--- src/rtl/irq_pkg.sv ---
// irq_pkg: shared FSM encodings, register offsets and default source count for irq_ctrl
package irq_pkg;
  localparam int NSRC_DEF = 6;
  localparam logic [1:0] S_IDLE    = 2'd0;
  localparam logic [1:0] S_REQ     = 2'd1;
  localparam logic [1:0] S_SERVICE = 2'd2;
  localparam logic [1:0] R_PEND    = 2'd0;
  localparam logic [1:0] R_MASK    = 2'd1;
  localparam logic [1:0] R_STATUS  = 2'd2;
  localparam logic [1:0] R_EOI     = 2'd3;
endpackage

--- src/rtl/irq_prio_sel.sv ---
// irq_prio_sel: picks the first set bit of vec_i searching upward (with wrap) from start_i
module irq_prio_sel
  import irq_pkg::*;
#(
  parameter int N = NSRC_DEF
) (
  input  logic [N-1:0] vec_i,
  input  logic [2:0]   start_i,
  output logic         valid_o,
  output logic [2:0]   idx_o
);
  logic [3:0] s;
  // Scan offsets from farthest to nearest so the nearest candidate is written last
  always_comb begin
    valid_o = |vec_i;
    idx_o = '0;
    s = '0;
    for (int k = N - 1; k >= 0; k--) begin
      s = {1'b0, start_i} + 4'(k);
      s = s >= 4'(N) ? s - 4'(N) : s;
      if (vec_i[s[2:0]]) idx_o = s[2:0];
    end
  end
endmodule

--- src/rtl/irq_ctrl.sv ---
// irq_ctrl: edge-latched interrupt controller with mask, W1C pending, EOI handshake; IRQ_CTRL_ROTATE_EN enables round-robin priority
module irq_ctrl
  import irq_pkg::*;
#(
  parameter int NSRC = NSRC_DEF
) (
  input  logic            clk,
  input  logic            reset,
  input  logic [NSRC-1:0] src,
  input  logic [1:0]      addr,
  input  logic            we,
  input  logic [31:0]     wdata,
  output logic [31:0]     rdata,
  input  logic            ack,
  output logic            irq,
  output logic [2:0]      irq_id
);
  logic [NSRC-1:0] src_q, pend_q, pend_d, mask_q, mask_d, rise, w1c, id_oh;
  logic [1:0] state_q, state_d;
  logic [2:0] irq_id_q, irq_id_d, win, start;
  logic irq_q, rst_q, win_v, cur_ok, acked, eoi, unused_w;
  assign unused_w = ^wdata[31:NSRC];
  irq_prio_sel #(.N(NSRC)) u_sel (
    .vec_i  (pend_q & mask_q),
    .start_i(start),
    .valid_o(win_v),
    .idx_o  (win)
  );
`ifdef IRQ_CTRL_ROTATE_EN
  logic [2:0] ptr_q;
  // Round-robin pointer: search resumes just past the last acknowledged source
  always_ff @(posedge clk) begin
    if (reset) ptr_q <= '0;
    else if (acked) ptr_q <= irq_id_q == 3'(NSRC - 1) ? 3'd0 : irq_id_q + 3'd1;
  end
  assign start = ptr_q;
`else
  assign start = 3'd0;
`endif
  // Next-state: edges set PEND after software/ack clears so a set always wins
  always_comb begin
    rise = src & ~src_q & {NSRC{~rst_q}};
    w1c = (we && addr == R_PEND) ? wdata[NSRC-1:0] : '0;
    id_oh = {{(NSRC-1){1'b0}}, 1'b1} << irq_id_q;
    cur_ok = pend_q[irq_id_q] & mask_q[irq_id_q];
    acked = state_q == S_REQ && cur_ok && ack;
    eoi = we && addr == R_EOI;
    pend_d = (pend_q & ~w1c & ~(acked ? id_oh : '0)) | rise;
    mask_d = (we && addr == R_MASK) ? wdata[NSRC-1:0] : mask_q;
    state_d = state_q == S_IDLE    ? (win_v ? S_REQ : S_IDLE) :
              state_q == S_REQ     ? (!cur_ok ? S_IDLE : ack ? S_SERVICE : S_REQ) :
              state_q == S_SERVICE ? (eoi ? S_IDLE : S_SERVICE) : S_IDLE;
    irq_id_d = (state_q == S_IDLE && win_v) ? win : irq_id_q;
  end
  // State registers; rst_q hides the first post-reset cycle so a source held through reset is not seen as an edge
  always_ff @(posedge clk) begin
    if (reset) begin
      src_q <= '0;
      pend_q <= '0;
      mask_q <= '0;
      state_q <= S_IDLE;
      irq_id_q <= '0;
      irq_q <= 1'b0;
      rst_q <= 1'b1;
    end else begin
      src_q <= src;
      pend_q <= pend_d;
      mask_q <= mask_d;
      state_q <= state_d;
      irq_id_q <= irq_id_d;
      irq_q <= state_d == S_REQ;
      rst_q <= 1'b0;
    end
  end
  // Register read mux; unused bits and the write-only EOI read as zero
  always_comb begin
    rdata = addr == R_PEND   ? 32'(pend_q) :
            addr == R_MASK   ? 32'(mask_q) :
            addr == R_STATUS ? {27'b0, irq_id_q, state_q} : 32'b0;
  end
  assign irq = irq_q;
  assign irq_id = irq_id_q;
endmodule

--- config.mk ---
export PLATFORM = ihp-sg13g2
export DESIGN_NAME = irq_ctrl
export DESIGN_NICKNAME = d
export VERILOG_FILES = /design/src/rtl/irq_pkg.sv /design/src/rtl/irq_prio_sel.sv /design/src/rtl/irq_ctrl.sv
export SDC_FILE = /design/constraint.sdc
export NUM_CORES = 1
export LEC_CHECK = 0
export CAP_MARGIN = 20
export CORE_MARGIN = 25
export CORE_UTILIZATION = 56
export DETAILED_ROUTE_END_ITERATION = 16
export DONT_BUFFER_PORTS = 1
export PLACE_DENSITY = 0.77
export SYNTH_ARGS = -nofsm -noshare
export SYNTH_HDL_FRONTEND = slang
export SYNTH_SLANG_ARGS = --single-unit
--- constraint.sdc ---
create_clock -name clk -period 0.8 [get_ports clk]
set_input_delay 0.04 -clock clk [delete_from_list [all_inputs] [get_ports clk]]
set_output_delay 0.04 -clock clk [all_outputs]
set_load 0.02 [all_outputs]
==> results of run 1 <==
-- worst max path at each step --
stage	depth (start not counted)	start	endpoint
2_1_floorplan	4	state_q[0]	pend_q[2]
3_3_place_gp	4	pend_q[2]	irq_id[1]
3_5_place_dp	4	pend_q[2]	irq_id[0]
4_1_cts	4	mask_q[4]	rdata[4]
5_1_grt	4	mask_q[3]	rdata[3]
6_report	3	irq_id[2]	rdata[4]
-- through the flow --
step | hold WS (ns) | cell area, um2 | setup slack, ns
final | 0.00505 | 3590 | -0.111
after global routing | 0.00119 | 3590 | -0.187
after CTS | 0.00192 | 3430 | -0.116
after detailed placement | 0.0834 | 3070 | -0.0400
after global placement | 0.0859 | 3070 | -0.0108
after floorplan | 0.0722 | 3100 | -0.0264
-- kinds of logic after synthesis --
family,after synthesis,synth area share [%]
compound gates,35,14.0
buf+inv,39,12.0
flops,24,42.9
mux,9,6.68
other cells,2,0.529
simple gates,73,23.9
-- power groups by stage --
stage,clock network (mW),logic [mW],registers [mW]
CTS,0.435,0.259,1.69
global placement,0,0.197,1.72
finish,0.420,0.300,1.69
global route,0.484,0.328,1.69
floorplan,0,0.207,1.72
detailed placement,0,0.203,1.72
-- worst max-delay path, stage by stage, from the launching register on --
cell and delay (ns):
dfrbpq_1 0.31, buf_2 0.17, nand2_1 0.06, o21ai_1 0.13
-- area by class of cell --
| type | instances | area, um2 |
|---|---|---|
| fillers | 209 | 1120 |
| tie cells | 50 | 363 |
| clock buffers | 8 | 67.1 |
| multi-input cells | 117 | 1280 |
| inverters | 8 | 56.2 |
| repair buffers | 62 | 628 |
| flip-flops and latches | 24 | 1190 |
-- state kept, by name (all words and copies together) (netlist names) --
name and flops:
src_q 6, irq_id 3, rst_q 1, mask_q 6, pend_q 6, state_q 2
-- cell usage in the layout, fill, tap and decap left out, drive strengths merged, types with 6 or more instances in the layout --
cell type,Yosys,routed
buf,31,55
tielo,1,26
tiehi,1,24
dfrbpq,24,24
nor2b,15,15
dlygate4sd3,0,15
and2,13,13
nand2,12,12
nor2,10,10
a21oi,10,10
o21ai,8,8
a221oi,8,8
mux2,8,8
inv,8,8
nand2b,6,6
-- per-layer routing --
metal	part of all wire [%]	routed length, um	global-route usage (%)
Metal3	44	2930	9.46
Metal2	51	3410	16.7
Metal5	0	0	0
Metal4	5.5	369	0
-- repair_timing --
item                                    CTS  global route
gates resized for setup                  16            12
endpoints found under the setup margin   17            25
setup buffers                             8             5
hold buffers                             11             4
cloned                                    0             0
hold endpoints to repair                 23             4
pin swaps                                12             9
==> results.toml, run 1 <==
[run_status]
outcome = "complete, but fails checks"
failed_checks = "setup timing"

[synth]
synthTopCellsByCount = "buf_1 (28), dfrbpq_1 (24), nor2b_1 (15)"
synth_flop_cell = "dfrbpq_1"
synth_seq_cells = 24
postSynthCellCount = 182
netlist_area_um2 = 2740
synthTopCellsByArea = "dfrbpq_1 (43%), buf_1 (7.4%), mux2_1 (5.3%), nor2b_1 (5.0%), and2_1 (4.3%)"
ys_types = 27
synth_warnings = 1
syn-mean-instance-area_um2 = 15.1
yosysTopAreaCellShare_pct = 42.9
synth_top_cell_by_area = "dfrbpq_1"
seq_area_frac_synth_pct = 42.9
synthMostInstantiatedCell = "buf_1"

[drt]
routedWlPerCell_um = 24.9
routed_wl_um = 6700
routed_via_density = 5.44
drt-pass1-iter-count = 4
ant_nets = 0
vias = 1464
route.detailed.drc = 0
dr.first_iter.drc_count = 157

[global_route]
grt_pass1_wl_um = 9800
global_route.overflow_total = 0
track_usage_pct = 6.32
antenna_found_initial = 0
grt_max_degree = 20
first_global_vias = 1453

[finish]
drive_above_1_share_pct = 14.9
nets = 312
post_layout_nonfiller_instances = 269
fin_util_pct = 76.3
area_growth_pct = 30.8
antenna_cells = 0

[power]
internal-power_mw = 1.97
p_sw_uw = 445
power.total_mw = 2.41
power_density_nw_per_um2 = 673
p_clk_share_pct = 17.4
p_sw_share_pct = 18.5
leakagePower_nw = 90.9
p_comb_share_pct = 12.4
vdd_drop_max_mv = 5.66
pwr-share-seq_pct = 70.1

[die]
rows = 18
nWellTaps = 0
die_y_um = 120
ios = 80
die_x_um = 120
core_um2 = 4700
die_area_um2 = 14400
start_util_pct = 58.3

[critical_path]
path_max_fanout = 6
crit_required_ns = 0.76
rr_worst_depth = 5
path_class = "flop to output pin"
worstPathArrival_ns = 0.87
reg2reg_from = "mask_q[4]"
reg2reg_setup_slack_ns = -0.09
crit_path_start_kind = "flop"
r2r_end = "irq_id[1]"
crit_path_end_kind = "output pin"

[clocking]
numCtsBuffers = 5
cts_tree = "done"
cts.sinks = 24
cts_root_buffer = "buf_2"
clk_pin_slew_ns = 0.07
clock_path_buffers = 2
clk_latency_ns = 0.21
cts_htree_levels = 2

[timing]
setup-violations-final = 15
period_minus_slack_ns = 0.911
fmax_mhz = 1100
fin_worst_skew_ns = 0.0117
worstMarginPinSlew_ns = 0.300
hold_violations = 0
drv_slew = 0
setup_slack_ns = -0.111
drv_fanout = 0
max_slew_margin_pct = 88.0
final.setup.tns_ns = -1.09
rsz0062_at_grt = "true"
min_period_over_period_pct = 114

[worst_hold_path]
worstHoldStart = "wdata[0]"
hold_class = "input pin to flop"
min_to = "pend_q[0]"
whs_path_depth = 2

[placement]
io_buffers = 0
hpwl_um = 4890
dp_cells = 231
routabilityCongestion = 0.547

[run]
max_cap_viol_count = 0
No activity file was read; power rests on OpenSTA's default activity.
==> run 2: changes to the inputs <==
- PLACE_DENSITY: 0.77 -> 0.75
==> run 2 against run 1 <==
  * The flow still finishes with violations (setup timing)
  * Die area is the same
  * Maximum frequency up 4.2%
  * Count of clock-buffer cells in the layout stayed put
  * Cell area fell by 0.20%
  * Power grew 0.10%
==> results.toml, run 2 (synthesis gave the netlist of run 1 again) <==
[run_status]
outcome = "complete, but fails checks"
failed_checks = "setup timing"

[power]
p_comb_share_pct = 12.1
leakagePower_nw = 91.7
p_clk_share_pct = 17.8
power_density_nw_per_um2 = 675
p_sw_uw = 448
vdd_drop_max_mv = 8.52
internal-power_mw = 1.97
p_sw_share_pct = 18.5
power.total_mw = 2.42
pwr-share-seq_pct = 70.2

[worst_hold_path]
whs_path_depth = 2
min_to = "irq_id[1]"
worstHoldStart = "reset"
hold_class = "input pin to flop"

[clocking]
cts_tree = "done"
cts_root_buffer = "buf_2"
numCtsBuffers = 5
clk_pin_slew_ns = 0.06
clk_latency_ns = 0.21
clock_path_buffers = 2
cts_htree_levels = 2
cts.sinks = 24

[drt]
wl_metal2_um = 3500
routed_wl_um = 6560
routed-wl-metal4_um = 353
dr.first_iter.drc_count = 96
ant_nets = 0
routed_via_density = 5.34
routedWlPerCell_um = 24.8
drt-pass1-iter-count = 4
vias = 1411
route.metal3.wl_um = 2700
route.detailed.drc = 0

[die]
core_um2 = 4700
nWellTaps = 0
die_x_um = 120
die_area_um2 = 14400
start_util_pct = 58.3
ios = 80
die_y_um = 120
rows = 18

[timing]
max_slew_margin_pct = 88.9
period_minus_slack_ns = 0.874
final.setup.tns_ns = -0.566
fmax_mhz = 1140
setup-violations-final = 12
drv_fanout = 0
rsz0062_at_grt = "true"
drv_slew = 0
min_period_over_period_pct = 109
hold_violations = 0
worstMarginPinSlew_ns = 0.277
setup_slack_ns = -0.0741
fin_worst_skew_ns = 0.0111

[finish]
nets = 307
reg_top3 = "mask_q: 6 flops, pend_q: 6 flops, src_q: 6 flops"
post_layout_nonfiller_instances = 264
drive_above_1_share_pct = 18.9
antenna_cells = 0
final_common_cell = "buf_1"
area_growth_pct = 30.6
final_cell_mix = "buf_1 (30), tielo (26), tiehi (24), buf_2 (17), nor2b_1 (15)"

[placement]
dp_cells = 230
io_buffers = 0
hpwl_um = 4930
routabilityCongestion = 0.541

[critical_path]
crit_required_ns = 0.89
worstPathArrival_ns = 0.96
reg2reg_from = "mask_q[0]"
rr_worst_depth = 5
path_max_fanout = 4
crit_path_end_kind = "flop"
crit_path_start_kind = "flop"
reg2reg_setup_slack_ns = -0.07
path_class = "flop to flop"
r2r_end = "irq_id[0]"

[global_route]
first_global_vias = 1429
grt_max_degree = 19
global_route.overflow_total = 0
grt_pass1_wl_um = 9480
track_usage_pct = 6.05
antenna_found_initial = 0

[run]
max_cap_viol_count = 0
## run 2: changes by cell type in the layout (fill, tap and decap cells not counted), sizes merged
cell and delta:
dlygate4sd2 +1, dlygate4sd3 -2, buf -4
## run 2: how the worst max path moves through the flow
stage,from,endpoint,slack [ns],depth (start not counted)
global route,mask_q[4],irq_id[1],-0.14,5
detailed placement,pend_q[2],irq_id[0],-0.05,4
floorplan,state_q[0],pend_q[2],-0.03,4
global placement,mask_q[2],irq_id[0],-0.02,4
CTS,mask_q[0],rdata[0],-0.08,5
finish,mask_q[0],irq_id[0],-0.07,5
## run 2: critical path, stage by stage, from the launching register on
cell and delay, ns:
dfrbpq_2 0.21, buf_1 0.07, a22oi_1 0.12, nand3_1 0.12, nand2_2 0.08, mux2_1 0.17
## run 2: power groups by stage
| stage | clock, mW | combinational (mW) | sequential [mW] |
|---|---|---|---|
| final | 0.429 | 0.291 | 1.70 |
| after global placement | 0 | 0.195 | 1.72 |
| after CTS | 0.430 | 0.260 | 1.69 |
| after floorplan | 0 | 0.207 | 1.72 |
| after detailed placement | 0 | 0.200 | 1.72 |
| after global routing | 0.482 | 0.318 | 1.70 |
## run 2: per-stage QoR
stage / util (%) / hold slack [ns] / setup slack [ns] / instance area (um2)
after floorplan: - / 0.0722 / -0.0264 / 3100
after global placement: 65.3 / 0.0839 / -0.0168 / 3070
after detailed placement: 65.3 / 0.0847 / -0.0536 / 3070
after CTS: 73.5 / 0.00250 / -0.0791 / 3460
after global routing: 76.1 / 0.00199 / -0.141 / 3580
final: 76.1 / 0.00932 / -0.0741 / 3580
## run 2: timing repair
item	CTS	global route
setup buffers	6	4
pin swaps	12	11
hold buffers	11	3
setup endpoints to repair	17	25
gates resized for setup	24	14
endpoints found under the hold margin	22	3
## run 2: cell type report
cell class	count	area, um2
Fill cell	209	1120
Inverter	8	56.2
Clock buffer	8	67.1
Sequential cell	24	1200
Multi-Input combinational cell	117	1300
Timing Repair Buffer	57	599
Tie cell	50	363
## run 2: per-layer routing
layer   part of all wire, %  track usage (%)
Metal2                   53             15.8
Metal3                   41             8.98
Metal4                  5.4            0.332
Metal5                    0                0
==> run 3: changes to the inputs <==
- CORE_UTILIZATION: 56 -> 60
- PLACE_DENSITY: 0.75 -> 0.76
- REMOVE_ABC_BUFFERS: default -> 1
- clock period: 0.8 -> 1.09 ns (I/O delays scaled with it)
==> run 3 against run 2 <==
  * The flow now finishes without violations
  * Count of clock-buffer cells in the layout shrank 3
  * Critical path depth unchanged
  * Non-clock buffer count is 40 lower
  * Setup slack gained 0.17 ns
  * Sequential cell count did not move
  * Power decreased by 31%
  * Clock skew is 0.0016 ns lower
  * First-iteration DRC count grew 8.3%
  * Sequential power is 27% lower
  * Register-to-register slack gained 0.18 ns
  * Global-route usage fell by 0.22 points
  * Critical path type is now input pin to flop
==> results.toml, run 3 (synthesis gave the netlist of run 1 again) <==
[global_route]
grt_max_degree = 19
grt_pass1_wl_um = 8660
first_global_vias = 1191
global_route.overflow_total = 0
track_usage_pct = 5.83
antenna_found_initial = 0

[critical_path]
r2r_end = "pend_q[1]"
reg2reg_setup_slack_ns = 0.11
worstPathArrival_ns = 1.08
path_buf_inv = 3
crit_path_start_kind = "input pin"
reg2reg_from = "irq_id[0]"
cpLargestDelayFamily = "buffers and inverters"
cp_slowest_cell = "dlygate4sd3_1"
path_class = "input pin to flop"
cpMostUsedCell = "buf_1"
crit_path_end_kind = "flop"
rr_worst_depth = 4
crit_required_ns = 1.18
crit_chain = "dlygate4sd3_1, buf_1, buf_1, nor2b_1, a21o_1"
critPathMaxStageDelay_ns = 0.40
path_max_fanout = 9

[timing]
period_minus_slack_ns = 0.991
fin_worst_skew_ns = 0.00948
rsz0062_at_grt = "false"
setup-violations-final = 0
max_slew_margin_pct = 87.4
final.setup.tns_ns = 0
worstMarginPinSlew_ns = 0.317
hold_violations = 0
drv_fanout = 0
fmax_mhz = 1010
drv_slew = 0
min_period_over_period_pct = 90.9

[die]
start_util_pct = 63.9
nWellTaps = 0
die_x_um = 118
rows = 17
die_y_um = 118
die_area_um2 = 13800
ios = 80
core_um2 = 4290

[drt]
routedWlPerCell_um = 27.1
drt-pass1-iter-count = 4
vias = 1260
routed_wl_um = 5990
routed-wl-metal4_um = 216
route.detailed.drc = 0
dr.first_iter.drc_count = 104
ant_nets = 0
routed_via_density = 5.70
wl_metal2_um = 3150
route.metal3.wl_um = 2620

[placement]
hpwl_um = 4580
routabilityCongestion = 0.609
postPlaceCellArea_um2 = 2850
io_buffers = 0

[finish]
area_growth_pct = 11.9
fin_util_pct = 71.6
drive_above_1_share_pct = 3.17
final_common_cell = "tielo"
final_area_um2 = 3070
final_cell_mix = "tielo (26), dfrbpq_1 (24), tiehi (24), nor2b_1 (15), and2_1 (13)"
regArea_um2 = 1180
nFillCells = 207
multiInputGateArea_um2 = 1220
reg_top3 = "mask_q: 6 flops, pend_q: 6 flops, src_q: 6 flops"
nets = 267
antenna_cells = 0

[clocking]
cts.sinks = 24
numCtsBuffers = 5
cts_htree_levels = 2
cts_root_buffer = "buf_2"
cts_tree = "done"
cts_resized = 0
clk_pin_slew_ns = 0.06
clk_latency_ns = 0.20
clock_path_buffers = 2

[worst_hold_path]
whs_path_depth = 2
min_to = "pend_q[0]"
worstHoldStart = "wdata[0]"
hold_class = "input pin to flop"

[power]
leakagePower_nw = 88.6
vdd_drop_max_mv = 3.07
power_density_nw_per_um2 = 545

[run]
max_cap_viol_count = 0

[run_status]
outcome = "complete, no violations"
## run 3: cell types whose count changed in the layout (fill, tap and decap cells not counted), moves of 4 or more
cell,previous run,this run
buf_1,30,8
dfrbpq_1,11,24
dfrbpq_2,13,0
buf_2,17,5
a21oi_1,5,10
a21oi_2,5,0
dlygate4sd3_1,13,9
## run 3: final cells by class
cell class | count | share of cell area [%]
sequential | 24 | 38.3
inverter | 8 | 1.83
timing repair buffer | 17 | 6.68
tie | 50 | 11.8
clock buffer | 5 | 1.48
multi-input combinational | 117 | 39.9
## run 3: where the power goes
group	internal (mW)	total (mW)	switching, mW
clock network	0.0918	0.263	0.171
registers	1.22	1.24	0.0210
logic	0.0631	0.166	0.103
total	1.38	1.67	0.294
## run 3: worst max path at each step
stage                            to  startpoint  slack (ns)  cells past startpoint
after CTS                 pend_q[3]  state_q[1]        0.05                      4
final                     pend_q[1]       reset         0.1                      5
after global placement    pend_q[3]  state_q[1]        0.12                      4
after detailed placement  pend_q[3]  state_q[1]        0.07                      4
after global routing      pend_q[1]   irq_id[0]        0.03                      4
after floorplan           pend_q[1]  state_q[0]        0.20                      4
## run 3: layer usage
layer / share of wire, % / vias up / track usage (%)
Metal5: 0 / - / 0
Metal4: 3.6 / 0 / 0
Metal3: 44 / 49 / 8.95
Metal2: 53 / 561 / 15.1
Metal1: - / 650 / -
## run 3: metrics by stage
| step | std cells | power [mW] | worst slack [ns] | hold slack (ns) |
|---|---|---|---|---|
| floorplan | 199 | 1.37 | 0.198 | 0.0867 |
| global placement | 203 | 1.39 | 0.121 | 0.0965 |
| detailed placement | 203 | 1.39 | 0.0726 | 0.0953 |
| CTS | 215 | 1.66 | 0.0469 | 0.00185 |
| global route | 221 | 1.73 | 0.0309 | 0.000149 |
| finish | 221 | 1.67 | 0.0988 | 0.0142 |
## run 3: timing repair
action | CTS | global route
hold buffers | 7 | 2
endpoints found under the hold margin | 18 | 3
setup endpoints to repair | 0 | 2
setup buffers | 0 | 2
## run 3: worst reg2reg max path, stage delays in order (launching register included)
cell      delay (ns)
dfrbpq_1        0.28
inv_1           0.15
nor3_1          0.18
a221oi_1        0.13
a21o_1          0.13
